==> config.mk <==
export PLATFORM = asap7
export DESIGN_NAME = axi4_burst_mgr_flat
export DESIGN_NICKNAME = d
export VERILOG_FILES = /design/src/rtl/axi4_mgr_pkg.sv /design/src/rtl/axi4_bus_if.sv /design/src/rtl/axi4_burst_mgr.sv /design/src/flat_wrapper.sv
export SDC_FILE = /design/constraint.sdc
export NUM_CORES = 1
export LEC_CHECK = 0
export BUFFER_PORTS_ARGS = -buffer_cell BUFx3_ASAP7_75t_R
export CAP_MARGIN = 20
export CORE_MARGIN = 2
export CORE_UTILIZATION = 41
export CORNER = BC
export CTS_CLUSTER_SIZE = 30
export DETAILED_ROUTE_END_ITERATION = 12
export MAX_ROUTING_LAYER = M5
export PLACE_DENSITY = 0.82
export SLEW_MARGIN = 20
export SYNTH_ARGS = -nofsm -noshare
export SYNTH_HDL_FRONTEND = slang
export SYNTH_SLANG_ARGS = --single-unit
==> constraint.sdc <==
# times in ps, capacitances in fF
create_clock -name clk_i -period 275 [get_ports clk_i]
set_clock_uncertainty 15 [all_clocks]
set_input_delay 27.5 -clock clk_i [delete_from_list [all_inputs] [get_ports clk_i]]
set_output_delay 27.5 -clock clk_i [all_outputs]
set_load 2 [all_outputs]
==> src/rtl/axi4_mgr_pkg.sv <==
// Shared types for the AXI4 burst manager: burst/response encodings, FSM states
// and the beat-count-to-AxLEN helper.
package axi4_mgr_pkg;

    typedef enum logic [1:0] {
        BurstFixed = 2'b00,
        BurstIncr  = 2'b01,
        BurstWrap  = 2'b10
    } axi_burst_e;

    typedef enum logic [1:0] {
        RespOkay   = 2'b00,
        RespExokay = 2'b01,
        RespSlverr = 2'b10,
        RespDecerr = 2'b11
    } axi_resp_e;

    typedef enum logic [1:0] {
        WrIdle,
        WrAw,
        WrW,
        WrB
    } wr_state_t;

    typedef enum logic [1:0] {
        RdIdle,
        RdAr,
        RdR
    } rd_state_t;

    localparam int unsigned MaxBurstBeats = 256;

    // AxLEN for a request of 'count' words, capped at the largest INCR burst.
    function automatic logic [7:0] burst_len(input int unsigned count);
        if (count >= MaxBurstBeats) begin
            return 8'hFF;
        end
        return 8'(count - 1);
    endfunction

endpackage

==> src/rtl/axi4_bus_if.sv <==
// AXI4 bus bundle with manager and subordinate views.
interface axi4_bus_if #(
    parameter int unsigned ADDR_WIDTH = 32,
    parameter int unsigned DATA_WIDTH = 64,
    parameter int unsigned ID_WIDTH   = 4,
    parameter int unsigned USER_WIDTH = 1
);
    localparam int unsigned StrbWidth = DATA_WIDTH / 8;

    logic [ID_WIDTH-1:0]   aw_id;
    logic [ADDR_WIDTH-1:0] aw_addr;
    logic [7:0]            aw_len;
    logic [2:0]            aw_size;
    logic [1:0]            aw_burst;
    logic                  aw_lock;
    logic [3:0]            aw_cache;
    logic [2:0]            aw_prot;
    logic [3:0]            aw_qos;
    logic [3:0]            aw_region;
    logic [5:0]            aw_atop;
    logic [USER_WIDTH-1:0] aw_user;
    logic                  aw_valid;
    logic                  aw_ready;

    logic [DATA_WIDTH-1:0] w_data;
    logic [StrbWidth-1:0]  w_strb;
    logic                  w_last;
    logic [USER_WIDTH-1:0] w_user;
    logic                  w_valid;
    logic                  w_ready;

    logic [ID_WIDTH-1:0]   b_id;
    logic [1:0]            b_resp;
    logic [USER_WIDTH-1:0] b_user;
    logic                  b_valid;
    logic                  b_ready;

    logic [ID_WIDTH-1:0]   ar_id;
    logic [ADDR_WIDTH-1:0] ar_addr;
    logic [7:0]            ar_len;
    logic [2:0]            ar_size;
    logic [1:0]            ar_burst;
    logic                  ar_lock;
    logic [3:0]            ar_cache;
    logic [2:0]            ar_prot;
    logic [3:0]            ar_qos;
    logic [3:0]            ar_region;
    logic [USER_WIDTH-1:0] ar_user;
    logic                  ar_valid;
    logic                  ar_ready;

    logic [ID_WIDTH-1:0]   r_id;
    logic [DATA_WIDTH-1:0] r_data;
    logic [1:0]            r_resp;
    logic                  r_last;
    logic [USER_WIDTH-1:0] r_user;
    logic                  r_valid;
    logic                  r_ready;

    modport manager (
        output aw_id, aw_addr, aw_len, aw_size, aw_burst, aw_lock, aw_cache, aw_prot,
               aw_qos, aw_region, aw_atop, aw_user, aw_valid,
        input  aw_ready,
        output w_data, w_strb, w_last, w_user, w_valid,
        input  w_ready,
        input  b_id, b_resp, b_user, b_valid,
        output b_ready,
        output ar_id, ar_addr, ar_len, ar_size, ar_burst, ar_lock, ar_cache, ar_prot,
               ar_qos, ar_region, ar_user, ar_valid,
        input  ar_ready,
        input  r_id, r_data, r_resp, r_last, r_user, r_valid,
        output r_ready
    );

    modport subordinate (
        input  aw_id, aw_addr, aw_len, aw_size, aw_burst, aw_lock, aw_cache, aw_prot,
               aw_qos, aw_region, aw_atop, aw_user, aw_valid,
        output aw_ready,
        input  w_data, w_strb, w_last, w_user, w_valid,
        output w_ready,
        output b_id, b_resp, b_user, b_valid,
        input  b_ready,
        input  ar_id, ar_addr, ar_len, ar_size, ar_burst, ar_lock, ar_cache, ar_prot,
               ar_qos, ar_region, ar_user, ar_valid,
        output ar_ready,
        output r_id, r_data, r_resp, r_last, r_user, r_valid,
        input  r_ready
    );

endinterface

==> src/rtl/axi4_burst_mgr.sv <==
// AXI4 manager moving one INCR burst between local FIFOs and the bus per request.
// Write and read paths are independent FSMs sharing only the clock and reset.
module axi4_burst_mgr
    import axi4_mgr_pkg::*;
#(
    parameter int unsigned AXI_ADDR_WIDTH   = 32,
    parameter int unsigned AXI_DATA_WIDTH   = 64,
    parameter int unsigned AXI_XSIZE        = 8,
    parameter int unsigned DATA_COUNT_WIDTH = 10
) (
    input  logic                        clk_i,
    input  logic                        rst_i,
    input  logic [1:0]                  req_i,
    input  logic [AXI_ADDR_WIDTH-1:0]   axi_wr_addr_i,
    input  logic [AXI_ADDR_WIDTH-1:0]   axi_rd_addr_i,
    input  logic                        wr_fifo_gnt_i,
    input  logic                        rd_fifo_req_i,
    input  logic [AXI_DATA_WIDTH-1:0]   wr_fifo_data_i,
    input  logic [DATA_COUNT_WIDTH-1:0] wr_data_count_i,
    input  logic [DATA_COUNT_WIDTH-1:0] rd_data_count_i,
    output logic [1:0]                  busy_o,
    output logic [1:0]                  wr_err_o,
    output logic [1:0]                  rd_err_o,
    output logic                        wr_fifo_req_o,
    output logic                        rd_fifo_gnt_o,
    output logic [AXI_DATA_WIDTH-1:0]   rd_fifo_data_o,
    axi4_bus_if.manager                 axi_mgr_if
);

    localparam logic [2:0] AxSize = 3'($clog2(AXI_XSIZE));

    wr_state_t                 wr_state_q, wr_state_d;
    logic [AXI_ADDR_WIDTH-1:0] wr_addr_q, wr_addr_d;
    logic [7:0]                wr_len_q, wr_len_d;
    logic [7:0]                wr_beat_q, wr_beat_d;
    logic [1:0]                wr_err_q, wr_err_d;

    rd_state_t                 rd_state_q, rd_state_d;
    logic [AXI_ADDR_WIDTH-1:0] rd_addr_q, rd_addr_d;
    logic [7:0]                rd_len_q, rd_len_d;
    logic [1:0]                rd_err_q, rd_err_d;

    logic                      w_fire;

    always_ff @(posedge clk_i) begin
        if (rst_i) begin
            wr_state_q <= WrIdle;
            wr_addr_q  <= '0;
            wr_len_q   <= '0;
            wr_beat_q  <= '0;
            wr_err_q   <= RespOkay;
            rd_state_q <= RdIdle;
            rd_addr_q  <= '0;
            rd_len_q   <= '0;
            rd_err_q   <= RespOkay;
        end else begin
            wr_state_q <= wr_state_d;
            wr_addr_q  <= wr_addr_d;
            wr_len_q   <= wr_len_d;
            wr_beat_q  <= wr_beat_d;
            wr_err_q   <= wr_err_d;
            rd_state_q <= rd_state_d;
            rd_addr_q  <= rd_addr_d;
            rd_len_q   <= rd_len_d;
            rd_err_q   <= rd_err_d;
        end
    end

    // Write path: one AW, then len+1 W beats popped straight from the FIFO head, then B.
    always_comb begin
        wr_state_d          = wr_state_q;
        wr_addr_d           = wr_addr_q;
        wr_len_d            = wr_len_q;
        wr_beat_d           = wr_beat_q;
        wr_err_d            = wr_err_q;
        axi_mgr_if.aw_valid = 1'b0;
        axi_mgr_if.w_valid  = 1'b0;
        axi_mgr_if.w_last   = 1'b0;
        axi_mgr_if.b_ready  = 1'b0;
        w_fire              = 1'b0;
        wr_fifo_req_o       = 1'b0;

        unique case (wr_state_q)
            WrIdle: begin
                if (req_i[0] && (wr_data_count_i != '0)) begin
                    wr_addr_d  = axi_wr_addr_i;
                    wr_len_d   = burst_len(32'(wr_data_count_i));
                    wr_err_d   = RespOkay;
                    wr_state_d = WrAw;
                end
            end
            WrAw: begin
                axi_mgr_if.aw_valid = 1'b1;
                if (axi_mgr_if.aw_ready) begin
                    wr_beat_d  = '0;
                    wr_state_d = WrW;
                end
            end
            WrW: begin
                axi_mgr_if.w_valid = wr_fifo_gnt_i;
                axi_mgr_if.w_last  = (wr_beat_q == wr_len_q);
                w_fire             = wr_fifo_gnt_i && axi_mgr_if.w_ready;
                wr_fifo_req_o      = w_fire;
                if (w_fire) begin
                    if (wr_beat_q == wr_len_q) begin
                        wr_state_d = WrB;
                    end else begin
                        wr_beat_d = wr_beat_q + 8'd1;
                    end
                end
            end
            WrB: begin
                axi_mgr_if.b_ready = 1'b1;
                if (axi_mgr_if.b_valid) begin
                    wr_err_d   = axi_mgr_if.b_resp;
                    wr_state_d = WrIdle;
                end
            end
            default: wr_state_d = WrIdle;
        endcase
    end

    // Read path: r_ready follows FIFO space so every accepted beat is pushed.
    always_comb begin
        rd_state_d          = rd_state_q;
        rd_addr_d           = rd_addr_q;
        rd_len_d            = rd_len_q;
        rd_err_d            = rd_err_q;
        axi_mgr_if.ar_valid = 1'b0;
        axi_mgr_if.r_ready  = 1'b0;
        rd_fifo_gnt_o       = 1'b0;

        unique case (rd_state_q)
            RdIdle: begin
                if (req_i[1] && (rd_data_count_i != '0)) begin
                    rd_addr_d  = axi_rd_addr_i;
                    rd_len_d   = burst_len(32'(rd_data_count_i));
                    rd_err_d   = RespOkay;
                    rd_state_d = RdAr;
                end
            end
            RdAr: begin
                axi_mgr_if.ar_valid = 1'b1;
                if (axi_mgr_if.ar_ready) begin
                    rd_state_d = RdR;
                end
            end
            RdR: begin
                axi_mgr_if.r_ready = rd_fifo_req_i;
                if (axi_mgr_if.r_valid && rd_fifo_req_i) begin
                    rd_fifo_gnt_o = 1'b1;
                    if (axi_mgr_if.r_resp > rd_err_q) begin
                        rd_err_d = axi_mgr_if.r_resp;
                    end
                    if (axi_mgr_if.r_last) begin
                        rd_state_d = RdIdle;
                    end
                end
            end
            default: rd_state_d = RdIdle;
        endcase
    end

    assign axi_mgr_if.aw_id     = '0;
    assign axi_mgr_if.aw_addr   = wr_addr_q;
    assign axi_mgr_if.aw_len    = wr_len_q;
    assign axi_mgr_if.aw_size   = AxSize;
    assign axi_mgr_if.aw_burst  = BurstIncr;
    assign axi_mgr_if.aw_lock   = 1'b0;
    assign axi_mgr_if.aw_cache  = '0;
    assign axi_mgr_if.aw_prot   = '0;
    assign axi_mgr_if.aw_qos    = '0;
    assign axi_mgr_if.aw_region = '0;
    assign axi_mgr_if.aw_atop   = '0;
    assign axi_mgr_if.aw_user   = '0;

    assign axi_mgr_if.w_data    = wr_fifo_data_i;
    assign axi_mgr_if.w_strb    = '1;
    assign axi_mgr_if.w_user    = '0;

    assign axi_mgr_if.ar_id     = '0;
    assign axi_mgr_if.ar_addr   = rd_addr_q;
    assign axi_mgr_if.ar_len    = rd_len_q;
    assign axi_mgr_if.ar_size   = AxSize;
    assign axi_mgr_if.ar_burst  = BurstIncr;
    assign axi_mgr_if.ar_lock   = 1'b0;
    assign axi_mgr_if.ar_cache  = '0;
    assign axi_mgr_if.ar_prot   = '0;
    assign axi_mgr_if.ar_qos    = '0;
    assign axi_mgr_if.ar_region = '0;
    assign axi_mgr_if.ar_user   = '0;

    assign rd_fifo_data_o = axi_mgr_if.r_data;
    assign busy_o         = {rd_state_q != RdIdle, wr_state_q != WrIdle};
    assign wr_err_o       = wr_err_q;
    assign rd_err_o       = rd_err_q;

    // IDs and user bits are fixed at zero, so the returned copies carry no information.
    logic unused_rsp_fields;
    assign unused_rsp_fields = ^{axi_mgr_if.b_id, axi_mgr_if.b_user,
                                 axi_mgr_if.r_id, axi_mgr_if.r_user};

endmodule

==> src/flat_wrapper.sv <==
// flat-port wrapper written by rule: the top's interface ports become plain ports
module axi4_burst_mgr_flat import axi4_mgr_pkg::*;
#(
    parameter int unsigned AXI_ADDR_WIDTH   = 32,
    parameter int unsigned AXI_DATA_WIDTH   = 64,
    parameter int unsigned AXI_XSIZE        = 8,
    parameter int unsigned DATA_COUNT_WIDTH = 10
)
  (clk_i, rst_i, req_i, axi_wr_addr_i, axi_rd_addr_i, wr_fifo_gnt_i, rd_fifo_req_i, wr_fifo_data_i, wr_data_count_i, rd_data_count_i, busy_o, wr_err_o, rd_err_o, wr_fifo_req_o, rd_fifo_gnt_o, rd_fifo_data_o, axi_mgr_if_aw_id, axi_mgr_if_aw_addr, axi_mgr_if_aw_len, axi_mgr_if_aw_size, axi_mgr_if_aw_burst, axi_mgr_if_aw_lock, axi_mgr_if_aw_cache, axi_mgr_if_aw_prot, axi_mgr_if_aw_qos, axi_mgr_if_aw_region, axi_mgr_if_aw_atop, axi_mgr_if_aw_user, axi_mgr_if_aw_valid, axi_mgr_if_aw_ready, axi_mgr_if_w_data, axi_mgr_if_w_strb, axi_mgr_if_w_last, axi_mgr_if_w_user, axi_mgr_if_w_valid, axi_mgr_if_w_ready, axi_mgr_if_b_id, axi_mgr_if_b_resp, axi_mgr_if_b_user, axi_mgr_if_b_valid, axi_mgr_if_b_ready, axi_mgr_if_ar_id, axi_mgr_if_ar_addr, axi_mgr_if_ar_len, axi_mgr_if_ar_size, axi_mgr_if_ar_burst, axi_mgr_if_ar_lock, axi_mgr_if_ar_cache, axi_mgr_if_ar_prot, axi_mgr_if_ar_qos, axi_mgr_if_ar_region, axi_mgr_if_ar_user, axi_mgr_if_ar_valid, axi_mgr_if_ar_ready, axi_mgr_if_r_id, axi_mgr_if_r_data, axi_mgr_if_r_resp, axi_mgr_if_r_last, axi_mgr_if_r_user, axi_mgr_if_r_valid, axi_mgr_if_r_ready);
  axi4_bus_if #(.ADDR_WIDTH((32)), .DATA_WIDTH((64))) axi_mgr_if_i ();
  input  logic clk_i;
  input  logic rst_i;
  input  logic [1:0] req_i;
  input  logic [AXI_ADDR_WIDTH-1:0] axi_wr_addr_i;
  input  logic [AXI_ADDR_WIDTH-1:0] axi_rd_addr_i;
  input  logic wr_fifo_gnt_i;
  input  logic rd_fifo_req_i;
  input  logic [AXI_DATA_WIDTH-1:0] wr_fifo_data_i;
  input  logic [DATA_COUNT_WIDTH-1:0] wr_data_count_i;
  input  logic [DATA_COUNT_WIDTH-1:0] rd_data_count_i;
  output logic [1:0] busy_o;
  output logic [1:0] wr_err_o;
  output logic [1:0] rd_err_o;
  output logic wr_fifo_req_o;
  output logic rd_fifo_gnt_o;
  output logic [AXI_DATA_WIDTH-1:0] rd_fifo_data_o;
  output wire logic [$bits(axi_mgr_if_i.aw_id)-1:0] axi_mgr_if_aw_id;
  output wire logic [$bits(axi_mgr_if_i.aw_addr)-1:0] axi_mgr_if_aw_addr;
  output wire logic [$bits(axi_mgr_if_i.aw_len)-1:0] axi_mgr_if_aw_len;
  output wire logic [$bits(axi_mgr_if_i.aw_size)-1:0] axi_mgr_if_aw_size;
  output wire logic [$bits(axi_mgr_if_i.aw_burst)-1:0] axi_mgr_if_aw_burst;
  output wire logic [$bits(axi_mgr_if_i.aw_lock)-1:0] axi_mgr_if_aw_lock;
  output wire logic [$bits(axi_mgr_if_i.aw_cache)-1:0] axi_mgr_if_aw_cache;
  output wire logic [$bits(axi_mgr_if_i.aw_prot)-1:0] axi_mgr_if_aw_prot;
  output wire logic [$bits(axi_mgr_if_i.aw_qos)-1:0] axi_mgr_if_aw_qos;
  output wire logic [$bits(axi_mgr_if_i.aw_region)-1:0] axi_mgr_if_aw_region;
  output wire logic [$bits(axi_mgr_if_i.aw_atop)-1:0] axi_mgr_if_aw_atop;
  output wire logic [$bits(axi_mgr_if_i.aw_user)-1:0] axi_mgr_if_aw_user;
  output wire logic [$bits(axi_mgr_if_i.aw_valid)-1:0] axi_mgr_if_aw_valid;
  input wire logic [$bits(axi_mgr_if_i.aw_ready)-1:0] axi_mgr_if_aw_ready;
  output wire logic [$bits(axi_mgr_if_i.w_data)-1:0] axi_mgr_if_w_data;
  output wire logic [$bits(axi_mgr_if_i.w_strb)-1:0] axi_mgr_if_w_strb;
  output wire logic [$bits(axi_mgr_if_i.w_last)-1:0] axi_mgr_if_w_last;
  output wire logic [$bits(axi_mgr_if_i.w_user)-1:0] axi_mgr_if_w_user;
  output wire logic [$bits(axi_mgr_if_i.w_valid)-1:0] axi_mgr_if_w_valid;
  input wire logic [$bits(axi_mgr_if_i.w_ready)-1:0] axi_mgr_if_w_ready;
  input wire logic [$bits(axi_mgr_if_i.b_id)-1:0] axi_mgr_if_b_id;
  input wire logic [$bits(axi_mgr_if_i.b_resp)-1:0] axi_mgr_if_b_resp;
  input wire logic [$bits(axi_mgr_if_i.b_user)-1:0] axi_mgr_if_b_user;
  input wire logic [$bits(axi_mgr_if_i.b_valid)-1:0] axi_mgr_if_b_valid;
  output wire logic [$bits(axi_mgr_if_i.b_ready)-1:0] axi_mgr_if_b_ready;
  output wire logic [$bits(axi_mgr_if_i.ar_id)-1:0] axi_mgr_if_ar_id;
  output wire logic [$bits(axi_mgr_if_i.ar_addr)-1:0] axi_mgr_if_ar_addr;
  output wire logic [$bits(axi_mgr_if_i.ar_len)-1:0] axi_mgr_if_ar_len;
  output wire logic [$bits(axi_mgr_if_i.ar_size)-1:0] axi_mgr_if_ar_size;
  output wire logic [$bits(axi_mgr_if_i.ar_burst)-1:0] axi_mgr_if_ar_burst;
  output wire logic [$bits(axi_mgr_if_i.ar_lock)-1:0] axi_mgr_if_ar_lock;
  output wire logic [$bits(axi_mgr_if_i.ar_cache)-1:0] axi_mgr_if_ar_cache;
  output wire logic [$bits(axi_mgr_if_i.ar_prot)-1:0] axi_mgr_if_ar_prot;
  output wire logic [$bits(axi_mgr_if_i.ar_qos)-1:0] axi_mgr_if_ar_qos;
  output wire logic [$bits(axi_mgr_if_i.ar_region)-1:0] axi_mgr_if_ar_region;
  output wire logic [$bits(axi_mgr_if_i.ar_user)-1:0] axi_mgr_if_ar_user;
  output wire logic [$bits(axi_mgr_if_i.ar_valid)-1:0] axi_mgr_if_ar_valid;
  input wire logic [$bits(axi_mgr_if_i.ar_ready)-1:0] axi_mgr_if_ar_ready;
  input wire logic [$bits(axi_mgr_if_i.r_id)-1:0] axi_mgr_if_r_id;
  input wire logic [$bits(axi_mgr_if_i.r_data)-1:0] axi_mgr_if_r_data;
  input wire logic [$bits(axi_mgr_if_i.r_resp)-1:0] axi_mgr_if_r_resp;
  input wire logic [$bits(axi_mgr_if_i.r_last)-1:0] axi_mgr_if_r_last;
  input wire logic [$bits(axi_mgr_if_i.r_user)-1:0] axi_mgr_if_r_user;
  input wire logic [$bits(axi_mgr_if_i.r_valid)-1:0] axi_mgr_if_r_valid;
  output wire logic [$bits(axi_mgr_if_i.r_ready)-1:0] axi_mgr_if_r_ready;
  assign axi_mgr_if_aw_id = axi_mgr_if_i.aw_id;
  assign axi_mgr_if_aw_addr = axi_mgr_if_i.aw_addr;
  assign axi_mgr_if_aw_len = axi_mgr_if_i.aw_len;
  assign axi_mgr_if_aw_size = axi_mgr_if_i.aw_size;
  assign axi_mgr_if_aw_burst = axi_mgr_if_i.aw_burst;
  assign axi_mgr_if_aw_lock = axi_mgr_if_i.aw_lock;
  assign axi_mgr_if_aw_cache = axi_mgr_if_i.aw_cache;
  assign axi_mgr_if_aw_prot = axi_mgr_if_i.aw_prot;
  assign axi_mgr_if_aw_qos = axi_mgr_if_i.aw_qos;
  assign axi_mgr_if_aw_region = axi_mgr_if_i.aw_region;
  assign axi_mgr_if_aw_atop = axi_mgr_if_i.aw_atop;
  assign axi_mgr_if_aw_user = axi_mgr_if_i.aw_user;
  assign axi_mgr_if_aw_valid = axi_mgr_if_i.aw_valid;
  assign axi_mgr_if_i.aw_ready = axi_mgr_if_aw_ready;
  assign axi_mgr_if_w_data = axi_mgr_if_i.w_data;
  assign axi_mgr_if_w_strb = axi_mgr_if_i.w_strb;
  assign axi_mgr_if_w_last = axi_mgr_if_i.w_last;
  assign axi_mgr_if_w_user = axi_mgr_if_i.w_user;
  assign axi_mgr_if_w_valid = axi_mgr_if_i.w_valid;
  assign axi_mgr_if_i.w_ready = axi_mgr_if_w_ready;
  assign axi_mgr_if_i.b_id = axi_mgr_if_b_id;
  assign axi_mgr_if_i.b_resp = axi_mgr_if_b_resp;
  assign axi_mgr_if_i.b_user = axi_mgr_if_b_user;
  assign axi_mgr_if_i.b_valid = axi_mgr_if_b_valid;
  assign axi_mgr_if_b_ready = axi_mgr_if_i.b_ready;
  assign axi_mgr_if_ar_id = axi_mgr_if_i.ar_id;
  assign axi_mgr_if_ar_addr = axi_mgr_if_i.ar_addr;
  assign axi_mgr_if_ar_len = axi_mgr_if_i.ar_len;
  assign axi_mgr_if_ar_size = axi_mgr_if_i.ar_size;
  assign axi_mgr_if_ar_burst = axi_mgr_if_i.ar_burst;
  assign axi_mgr_if_ar_lock = axi_mgr_if_i.ar_lock;
  assign axi_mgr_if_ar_cache = axi_mgr_if_i.ar_cache;
  assign axi_mgr_if_ar_prot = axi_mgr_if_i.ar_prot;
  assign axi_mgr_if_ar_qos = axi_mgr_if_i.ar_qos;
  assign axi_mgr_if_ar_region = axi_mgr_if_i.ar_region;
  assign axi_mgr_if_ar_user = axi_mgr_if_i.ar_user;
  assign axi_mgr_if_ar_valid = axi_mgr_if_i.ar_valid;
  assign axi_mgr_if_i.ar_ready = axi_mgr_if_ar_ready;
  assign axi_mgr_if_i.r_id = axi_mgr_if_r_id;
  assign axi_mgr_if_i.r_data = axi_mgr_if_r_data;
  assign axi_mgr_if_i.r_resp = axi_mgr_if_r_resp;
  assign axi_mgr_if_i.r_last = axi_mgr_if_r_last;
  assign axi_mgr_if_i.r_user = axi_mgr_if_r_user;
  assign axi_mgr_if_i.r_valid = axi_mgr_if_r_valid;
  assign axi_mgr_if_r_ready = axi_mgr_if_i.r_ready;
  axi4_burst_mgr #(.AXI_ADDR_WIDTH(AXI_ADDR_WIDTH), .AXI_DATA_WIDTH(AXI_DATA_WIDTH), .AXI_XSIZE(AXI_XSIZE), .DATA_COUNT_WIDTH(DATA_COUNT_WIDTH)) u_core (.clk_i(clk_i), .rst_i(rst_i), .req_i(req_i), .axi_wr_addr_i(axi_wr_addr_i), .axi_rd_addr_i(axi_rd_addr_i), .wr_fifo_gnt_i(wr_fifo_gnt_i), .rd_fifo_req_i(rd_fifo_req_i), .wr_fifo_data_i(wr_fifo_data_i), .wr_data_count_i(wr_data_count_i), .rd_data_count_i(rd_data_count_i), .busy_o(busy_o), .wr_err_o(wr_err_o), .rd_err_o(rd_err_o), .wr_fifo_req_o(wr_fifo_req_o), .rd_fifo_gnt_o(rd_fifo_gnt_o), .rd_fifo_data_o(rd_fifo_data_o), .axi_mgr_if(axi_mgr_if_i));
endmodule
# Word-level counts from Yosys, hierarchy flattened
# Index checks and enable logic that the tools add are counted.
[word_totals]
output_inout_bits = 289
inputBits = 238
reg_bits = 96
[classes]
muxes = 41
eq_ne = 17
add_sub_neg = 3
n_lt_le_gt_ge = 3
n_reduce_logical = 20
[op_table]
columns = ["cell", "n"]
rows = [
  ["$mux 8", 7],
  ["$mux 2", 14],
  ["$ge 10x9->1 const B", 2],
  ["$reduce_bool 10->1", 2],
  ["$pmux 8 s2", 1],
  ["$sub 8x1->8 const B", 2],
  ["$mux 1", 15],
  ["$ne 2x1->1 const B", 6],
  ["$reduce_and 4->1", 3],
  ["$ne 2x2->1 const B", 5],
  ["$reduce_bool 2->1", 5],
  ["$add 8x1->8 const B", 1],
  ["$eq 8x8->1", 1],
  ["$pmux 2 s2", 2],
  ["$pmux 2 s4", 1],
  ["$eq 2x2->1 const B", 3],
  ["$pmux 2 s3", 1],
  ["$reduce_and 5->1", 1],
  ["$eq 2x1->1 const B", 2],
  ["$logic_and 1x1->1", 4],
  ["$logic_not 2->1", 2],
  ["$reduce_and 2->1", 2],
  ["$reduce_and 3->1", 1],
  ["$gt 2x2->1", 1],
]

# Logic depth before layout (Yosys ltp)
# Gate-level depths: netlist of the first run.
[depth]
depth_word = 5
ltp_mapped = 7
ltp_nobuf = 5

# Worst setup path after synthesis of the first run
# OpenSTA, ideal clock, no wires.
[synth_timing]
kind = "register to register"
from = "register u_core.wr_state_q[1]"
to = "register u_core.wr_beat_q[3]"
synth_period_minus_slack_ps = 209.3
path_slack_ps = 65.7
setup_time_ps = 15.2
arrival_time_ps = 179.1
t_required_ps = 244.8
path_buffers = 2
stages_incl_launch_ff = 7
cell_sequence = "DFFHQNx1 > BUFx2 > OR3x1 > AO32x1 > BUFx3 > OAI21x1 > OA211x2"
[synth_via]
elab_chain_len = 3
elab_cells_between_ends = 8
classes_between = "eq/ne (5); mux (1); reduce/logical (2)"
[synth_lines]
columns = ["item", "line_no", "text"]
rows = [
  ["start: declaration", "axi4_burst_mgr.sv:32", "wr_state_t wr_state_q, wr_state_d;"],
  ["start signal: assignment", "axi4_burst_mgr.sv:47", "wr_state_q <= WrIdle;"],
  ["start signal: assignment", "axi4_burst_mgr.sv:57", "wr_state_q <= wr_state_d;"],
  ["$eq 2x2->1 or $eq 2x1->1 (tied branches)", "axi4_burst_mgr.sv:83", "unique case (wr_state_q)"],
  ["$ne 2x2->1 (no source line) (tied with other cells)", "--", ""],
  ["$reduce_and 4->1 (no source line)", "--", ""],
  ["end signal: assignment", "axi4_burst_mgr.sv:60", "wr_beat_q <= wr_beat_d;"],
  ["end: declaration", "axi4_burst_mgr.sv:35", "logic [7:0] wr_beat_q, wr_beat_d;"],
]
# Parallel ways exist; a longest one is shown, timed or not.
# A chain may end at the register's enable or synchronous reset.

# Worst setup path in the final report of the first run
[layout_timing]
from = "register u_core.wr_beat_q[0]"
to = "output axi_mgr_if_w_last"
[layout_via]
elab_chain_len = 2
[layout_lines]
columns = ["item", "line_no", "text"]
rows = [
  ["$eq 8x8->1", "axi4_burst_mgr.sv:101", "axi_mgr_if.w_last = (wr_beat_q == wr_len_q);"],
  ["$mux 1", "axi4_burst_mgr.sv:83", ""],
  ["end: declaration", "flat_wrapper.sv:43", "output wire logic [$bits(axi_mgr_if_i.w_last)-1:0] axi_mgr_if_w_last;"],
]
# No other way between the ends.

==> results.json, run 1 <==
{
  "cp-startpoint": "u_core.wr_beat_q[0]",
  "critPathLaunchType": "register",
  "wl_per_cell_um": 2.29,
  "dpl_cell_area_sq_um": 87.2,
  "cts_buffer_depth": 2,
  "grt_max_degree": 42,
  "cts_inserted_buffers": 9,
  "max_slew.worst_pin.slew_ps": 82.4,
  "first_global_vias": 6131,
  "r2r_start": "u_core.wr_beat_q[0]",
  "grt_usage_pct": 10.5,
  "postCtsResizedCells": 0,
  "grt_pass1_wl_um": 3330,
  "clkPwrFrac_pct": 26.3,
  "yosysTopAreaCellShare_pct": 34.7,
  "start_util_pct": 42.1,
  "clockRootBuffer": "BUFx4",
  "synth_cell_type_count": 39,
  "path_clk_slew_ps": 21,
  "status": "complete, no violations",
  "cts_setup_buffers": 0,
  "drt_pass1_iterations": 4,
  "fp.dieH_um": 18.0,
  "vias": 6473,
  "post-route-util_pct": 51.2,
  "wl_m2_um": 761,
  "synth_area_leaders": "DFFHQNx1, BUFx2, OA211x2",
  "ios": 527,
  "finalSetupTns_ps": 0,
  "wirelength_um": 2270,
  "ctsHtreeMaxLevel": 3,
  "ir_worst_vdd_mv": 4.01,
  "hold_violations": 0,
  "synth-seq-cells": 96,
  "drtIter0Drc": 155,
  "io_buffers": 193,
  "synth_top_area_cell": "DFFHQNx1",
  "numClockSinks": 96,
  "core_sq_um": 192,
  "cp.required_ps": 233,
  "m3WireLength_um": 832,
  "pre_cts_ws_ps": 44.6,
  "synth_area_sq_um": 80.7,
  "synthCells": 710,
  "fp.dieW_um": 18.0,
  "layout.cells.non_filler": 990,
  "worst_slack_ps": 31.5,
  "num_rows": 51,
  "worstPathMaxFanout": 7,
  "worstSkewPairLatency_ps": 49,
  "area_growth_pct": 21.8,
  "synth-seq-area-share_pct": 34.7,
  "p_sw_share_pct": 28.6,
  "avgSynthCellArea_sq_um": 0.114,
  "p_seq_share_pct": 42.9,
  "power_mw": 1.43,
  "worst_setup_path_end_kind": "primary output",
  "hold_slack_ps": 1.75,
  "fmax_mhz": 4110,
  "dp.cells": 853,
  "drive_gt1_share_pct": 56.0,
  "power.switching_mw": 0.408,
  "period_share_pct": 88.5,
  "hold_start": "wr_data_count_i[1]",
  "die-area_sq_um": 325,
  "p_comb_share_pct": 30.8,
  "period_minus_slack_ps": 243,
  "drv_slew": 0,
  "place.gp.congestion": 0.622,
  "p_leak_nw": 61.5,
  "yosysWarnings": 1,
  "finish.net_count": 1122,
  "rsz0062_at_grt": "no",
  "worstHoldPathType": "input port to register",
  "n_antenna_cell": 0,
  "drc": 0,
  "power-per-cell-area_nw_per_um2": 14500,
  "wl_m4_um": 457,
  "crit_arrival_ps": 201,
  "grt.overflow.total": 0,
  "cts_tree": "done",
  "antenna_left": 0,
  "p_int_mw": 1.02,
  "final_area_sq_um": 98.3,
  "path_class": "register to primary output",
  "maxCapViolCount": 0,
  "cts_hold_buf": 121,
  "via_per_inst": 6.54,
  "setup_viol": 0,
  "slew_headroom_pct": 74.2,
  "dpl.hpwl_um": 1720
}
-- kinds of logic (layout without fill, tap and decap cells) --
group,after synthesis,in the layout,synth area share [%]
buffers and inverters,327,440,26.8
AOI/OAI and AO/OA,146,146,20.8
and+or+nand+nor,127,127,15.2
DFF,96,96,34.7
xor gates and xnor gates,12,12,2.40
other,2,67,0.108
-- metal layers --
metal	vias up	global-route usage [%]	share of wire (%)
M3	573	13.0	37
M2	3144	16.2	34
M6	0	-	0
M7	-	-	0
M5	0	4.30	9.5
M4	344	6.97	20
M1	2412	-	-
-- cell usage in the layout, fill, tap and decap left out, types with 2 or more instances in the layout --
cell type / instances
AO21x1: 42
TIEHIx1: 14
OR5x1: 2
AND3x1: 7
OR4x1: 7
XNOR2x2: 11
AND2x2: 10
AND4x1: 15
OR2x2: 40
BUFx6f: 3
OA211x2: 79
NOR2x1: 5
BUFx12: 2
TIELOx1: 53
OR3x1: 7
DFFHQNx1: 96
NAND3x1: 2
OR2x4: 3
BUFx2: 122
OR4x2: 4
BUFx4: 9
AOI211x1: 10
BUFx3: 202
INVx1: 98
NAND2x1: 18
OAI21x1: 7
AOI21x1: 2
AND5x1: 2
-- area by class of cell --
class	count	area, sq um
Fill cell	887	93.6
Multi-Input combinational cell	285	31.0
Sequential cell	96	28.0
Timing Repair Buffer	327	27.0
Inverter	98	4.29
Tap cell	102	2.97
Tie cell	67	2.93
Clock buffer	13	1.94
Clock inverter	2	0.190
-- worst paths after layout --
| check | end | slack, ps | cells past startpoint |
|---|---|---|---|
| hold reg to reg | u_core.axi_mgr_if.ar_len[2] | 26 | 1 |
| setup reg to reg | u_core.wr_beat_q[7] | 48 | 5 |
| hold / removal | u_core.axi_mgr_if.aw_len[2] | 2 | 4 |
| setup / recovery | axi_mgr_if_w_last | 32 | 5 |
-- state kept, by name, indices dropped and copies added (netlist names) --
name	count
u_core.axi_mgr_if.ar_addr	32
u_core.axi_mgr_if.ar_len	8
u_core.axi_mgr_if.aw_addr	32
u_core.axi_mgr_if.aw_len	8
u_core.rd_err_o	2
u_core.rd_state_q	2
u_core.wr_beat_q	8
u_core.wr_err_o	2
u_core.wr_state_q	2
-- synthesized netlist by cell type (all sizes together) --
cell type and number:
INV 98, OR5 3, AOI21 2, AO221 1, AOI211 10, AND3 7, AND2 10, OR3 8
NOR2 5, TIEHI 1, AO21 42, OA31 1, AO211 1, BUF 229, DFFHQN 96, AND5 2
OR4 11, OAI21 7, XNOR2 12, OR2 43, TIELO 1, AO32 1, AND4 16, AO22 1
AO31 1, OA211 79, NAND3 3, NAND2 19
-- worst max-delay path: stages (launching register included) --
cell      delay (ps)
DFFHQNx1          56
XNOR2x2           31
AND4x1            19
NAND3x1           22
INVx1              8
BUFx3             14
-- power groups by stage --
stage          Sequential (mW)  Combinational, mW  Clock [mW]
3_5_place_dp             0.632              0.397           0
4_1_cts                  0.612              0.437       0.381
3_3_place_gp             0.632              0.395           0
6_report                 0.612              0.439       0.376
5_1_grt                  0.615              0.460       0.394
2_1_floorplan            0.627              0.342           0
Note: power is estimated with default switching activity, not from simulation.
==> inputs of run 2 (changes only) <==
- CORE_AREA: not set -> 1 1 16.9 17.1
- CORE_MARGIN: 2 -> not set
- CORE_UTILIZATION: 41 -> not set
- DIE_AREA: not set -> 0 0 17.9 18.1
- PLACE_DENSITY: 0.82 -> 0.67
==> run 2 against run 1 <==
Effect of this change: worst hold slack better by 1.1 ps; via count down 3.0%; power up 1.2%; die area down 0.30%; largest power group unchanged.
==> results.json, run 2 (same netlist as run 1, synthesis figures left out) <==
{
  "status": "complete, no violations",
  "slew_headroom_pct": 70.0,
  "hold_violations": 0,
  "dp.cells": 870,
  "finish.net_count": 1128,
  "cp-startpoint": "u_core.wr_beat_q[0]",
  "final_area_sq_um": 99.2,
  "ir_worst_vdd_mv": 3.75,
  "drt_pass1_iterations": 4,
  "drc": 0,
  "wl_m2_um": 749,
  "final_cell_mix": "BUFx3, BUFx2, INVx1",
  "grt_usage_pct": 9.20,
  "ctsHtreeMaxLevel": 3,
  "wirelength_um": 1950,
  "antenna_left": 0,
  "fp.dieH_um": 18.1,
  "nFillCells": 1180,
  "layout_commonest_cell": "BUFx3",
  "crit_arrival_ps": 201,
  "path_clk_slew_ps": 23,
  "ios": 527,
  "drv_slew": 0,
  "p_leak_nw": 61.7,
  "timing.critical_path.to": "axi_mgr_if_w_last",
  "grt_pass1_wl_um": 2960,
  "r2r_start": "u_core.wr_beat_q[0]",
  "wl_m4_um": 278,
  "power-per-cell-area_nw_per_um2": 14600,
  "r2r_slack_ps": 49,
  "worstHoldPathType": "input port to register",
  "cts_buffer_depth": 2,
  "critPathLaunchType": "register",
  "drtIter0Drc": 92,
  "core_sq_um": 252,
  "first_global_vias": 6106,
  "area_growth_pct": 22.9,
  "n_antenna_cell": 0,
  "layout.cells.non_filler": 1012,
  "start_util_pct": 32.0,
  "fp.dieW_um": 17.9,
  "dpl.hpwl_um": 1400,
  "num_rows": 59,
  "period_minus_slack_ps": 244,
  "maxCapViolCount": 0,
  "worst_setup_path_end_kind": "primary output",
  "place.gp.congestion": 0.590,
  "cp.required_ps": 233,
  "worstPathMaxFanout": 7,
  "dpl_cell_area_sq_um": 87.6,
  "via_per_inst": 6.21,
  "max_slew.worst_pin.slew_ps": 96.1,
  "hold_depth": 3,
  "die-area_sq_um": 324,
  "numClockSinks": 96,
  "wl_per_cell_um": 1.92,
  "cts_inserted_buffers": 9,
  "m3WireLength_um": 770,
  "fmax_mhz": 4100,
  "drive_gt1_share_pct": 56.3,
  "worstSkewPairLatency_ps": 50,
  "power_mw": 1.44,
  "grt_max_degree": 46,
  "routed.top_layer": "M5",
  "path_class": "register to primary output",
  "setup_viol": 0,
  "period_share_pct": 88.7,
  "finalSetupTns_ps": 0,
  "clockRootBuffer": "BUFx4",
  "cts_tree": "done",
  "rsz0062_at_grt": "no",
  "grt.overflow.total": 0,
  "io_buffers": 193,
  "timing.rr.end": "u_core.wr_beat_q[7]",
  "reg2reg_depth": 5,
  "vias": 6281
}
run 2: per-layer routing:
metal	up-vias	track usage [%]
M1	2424	-
M2	3088	15.4
M3	427	12.1
M4	342	4.52
M5	0	3.11
M6	0	-
M7	-	-
run 2: power by group:
part | internal [mW] | switching (mW)
logic | 0.240 | 0.195
clock network | 0.209 | 0.189
registers | 0.590 | 0.0212
total | 1.04 | 0.406
run 2: what timing repair did:
item	CTS	global route
setup buffers	0	0
hold endpoints to repair	85	1
gates resized for setup	0	0
hold buffers	126	1
run 2: metrics by stage:
step	utilization, %	setup slack, ps	hold WS [ps]
2_1_floorplan	-	65.7	17.5
4_1_cts	39.3	27.8	0.262
3_3_place_gp	34.8	37.6	25.5
3_5_place_dp	34.8	37.8	25.4
5_1_grt	39.3	20.0	0.0314
6_report	39.3	31.2	2.84
run 2: layout make-up:
type	instances	area [sq um]	area share, %
clock buffers	13	2.10	2.12
clock inverters	2	0.175	0.176
inverters	98	4.29	4.32
multi-input cells	285	31.0	31.2
flip-flops and latches	96	28.0	28.2
well taps	118	3.44	3.47
tie cells	67	2.93	2.96
repair buffers	333	27.3	27.5
run 2: critical path, stage by stage (launching register included):
cell	delay, ps
DFFHQNx1	56
XNOR2x2	31
AND4x1	18
NAND3x1	22
INVx1	8
BUFx3	15
run 2: worst min path at each step:
stage	from	to	slack [ps]
after global placement	u_core.axi_mgr_if.ar_len[2]	u_core.axi_mgr_if.ar_len[2]	25
after global routing	axi_rd_addr_i[25]	u_core.axi_mgr_if.ar_addr[25]	0.03
after floorplan	axi_mgr_if_ar_ready	u_core.rd_state_q[1]	18
after detailed placement	u_core.axi_mgr_if.ar_len[2]	u_core.axi_mgr_if.ar_len[2]	25
final	wr_data_count_i[9]	u_core.axi_mgr_if.aw_len[0]	3
after CTS	rd_data_count_i[4]	u_core.axi_mgr_if.ar_len[4]	0.3
==> inputs of run 3 (changes only) <==
- CORE_AREA: 1 1 16.9 17.1 -> 0.5 0.5 17.4 17.6
- PLACE_DENSITY: 0.67 -> not set
==> run 3 against run 2 <==
Effect of this change: worst hold slack better by 0.36 ps; sequential share of layout area down 0.28 points; power down 4.6%; sequential power about the same; clock-buffer cell count down 2; first-iteration DRC count up 22%; utilization down 4.4 points; cell count up 2.4%; register-to-register slack worse by 7 ps; combinational power up 1%; via count up 1.3%; critical path type unchanged; highest routed layer unchanged.
==> results.json, run 3 (same netlist as run 1, synthesis figures left out) <==
{
  "ios": 527,
  "cts_buffer_depth": 2,
  "cts_tree": "done",
  "drt_pass1_iterations": 2,
  "area_growth_pct": 24.2,
  "cts_inserted_buffers": 9,
  "worstSkewPairLatency_ps": 51,
  "critPathLaunchType": "register",
  "core_sq_um": 287,
  "num_rows": 63,
  "rsz0062_at_grt": "no",
  "path_class": "register to primary output",
  "slew_headroom_pct": 75.3,
  "fp.dieW_um": 17.9,
  "max_slew.worst_pin.slew_ps": 79.1,
  "layout_commonest_cell": "BUFx3",
  "cts_hold_buf": 132,
  "drtIter0Drc": 112,
  "ir_worst_vdd_mv": 3.10,
  "first_global_vias": 5976,
  "p_leak_nw": 62.2,
  "ctsHtreeMaxLevel": 3,
  "wirelength_um": 1890,
  "drc": 0,
  "setup_viol": 0,
  "maxCapViolCount": 0,
  "final_cell_mix": "BUFx3, BUFx2, INVx1",
  "cts_setup_buffers": 0,
  "status": "complete, no violations",
  "n_antenna_cell": 0,
  "grt_usage_pct": 8.87,
  "worst_slack_ps": 25.5,
  "grt_max_degree": 43,
  "pre_cts_ws_ps": 40.6,
  "via_per_inst": 6.14,
  "vias": 6364,
  "postCtsResizedCells": 0,
  "period_share_pct": 90.7,
  "drv_slew": 0,
  "fmax_mhz": 4010,
  "grt_pass1_wl_um": 2840,
  "hold_violations": 0,
  "nFillCells": 1278,
  "grt.overflow.total": 0,
  "die-area_sq_um": 324,
  "path_clk_slew_ps": 24,
  "worst_setup_path_end_kind": "primary output",
  "place.gp.congestion": 0.585,
  "worstHoldPathType": "input port to register",
  "numClockSinks": 96,
  "dpl.hpwl_um": 1330,
  "antenna_left": 0,
  "io_buffers": 193,
  "crit_arrival_ps": 207,
  "wl_per_cell_um": 1.82,
  "drive_gt1_share_pct": 57.0,
  "fp.dieH_um": 18.1,
  "start_util_pct": 28.1,
  "period_minus_slack_ps": 249,
  "finish.net_count": 1143,
  "power-per-cell-area_nw_per_um2": 13800,
  "finalSetupTns_ps": 0,
  "worstPathMaxFanout": 9,
  "cp.required_ps": 233,
  "clockRootBuffer": "BUFx4"
}
## run 3: per-stage QoR
step | hold slack (ps) | instances | area, sq um | utilization [%] | power [mW]
2_1_floorplan | 17.5 | 775 | 83.5 | - | 0.969
3_3_place_gp | 25.5 | 879 | 88.2 | 30.8 | 1.03
3_5_place_dp | 26.0 | 879 | 88.2 | 30.8 | 1.03
4_1_cts | 0.361 | 1027 | 99.5 | 34.7 | 1.38
5_1_grt | 0.0662 | 1036 | 100 | 35.0 | 1.42
6_report | 3.20 | 1036 | 100 | 35.0 | 1.38
## run 3: worst paths after layout
path	endpoint	cells past startpoint	slack [ps]	startpoint
worst min register to register	u_core.axi_mgr_if.ar_len[5]	1	26	u_core.axi_mgr_if.ar_len[5]
worst max register to register	u_core.wr_beat_q[7]	5	42	u_core.wr_state_q[1]
worst max-delay path	axi_mgr_if_w_last	5	26	u_core.wr_state_q[1]
worst min-delay path	u_core.axi_mgr_if.ar_addr[29]	4	3	axi_rd_addr_i[29]
## run 3: cell type report
cell class,instances,area (sq um),share of cell area (%)
Tie cell,67,2.93,2.93
Tap cell,126,3.67,3.67
Clock inverter,5,0.481,0.480
Sequential cell,96,28.0,27.9
Multi-Input combinational cell,285,31.0,30.9
Timing Repair Buffer,348,28.6,28.6
Clock buffer,11,1.22,1.22
Inverter,98,4.29,4.28
## run 3: where the power goes
| part | internal [mW] | switching (mW) |
|---|---|---|
| Sequential | 0.590 | 0.0222 |
| Clock | 0.122 | 0.203 |
| Combinational | 0.245 | 0.196 |
| Total | 0.957 | 0.422 |
## run 3: layer usage
layer | GRT usage (%) | routed length, um | up-vias
M7 | - | 0 | -
M6 | - | 0 | 0
M5 | 2.73 | 120 | 0
M4 | 3.36 | 236 | 331
M3 | 12.4 | 801 | 467
M2 | 15.1 | 730 | 3111
M1 | - | - | 2455
## run 3: critical path, cell delays in order (launching register included)
cell	delay, ps
DFFHQNx1	63
INVx1	26
AND2x2	26
NAND3x1	16
INVx1	8
BUFx3	14
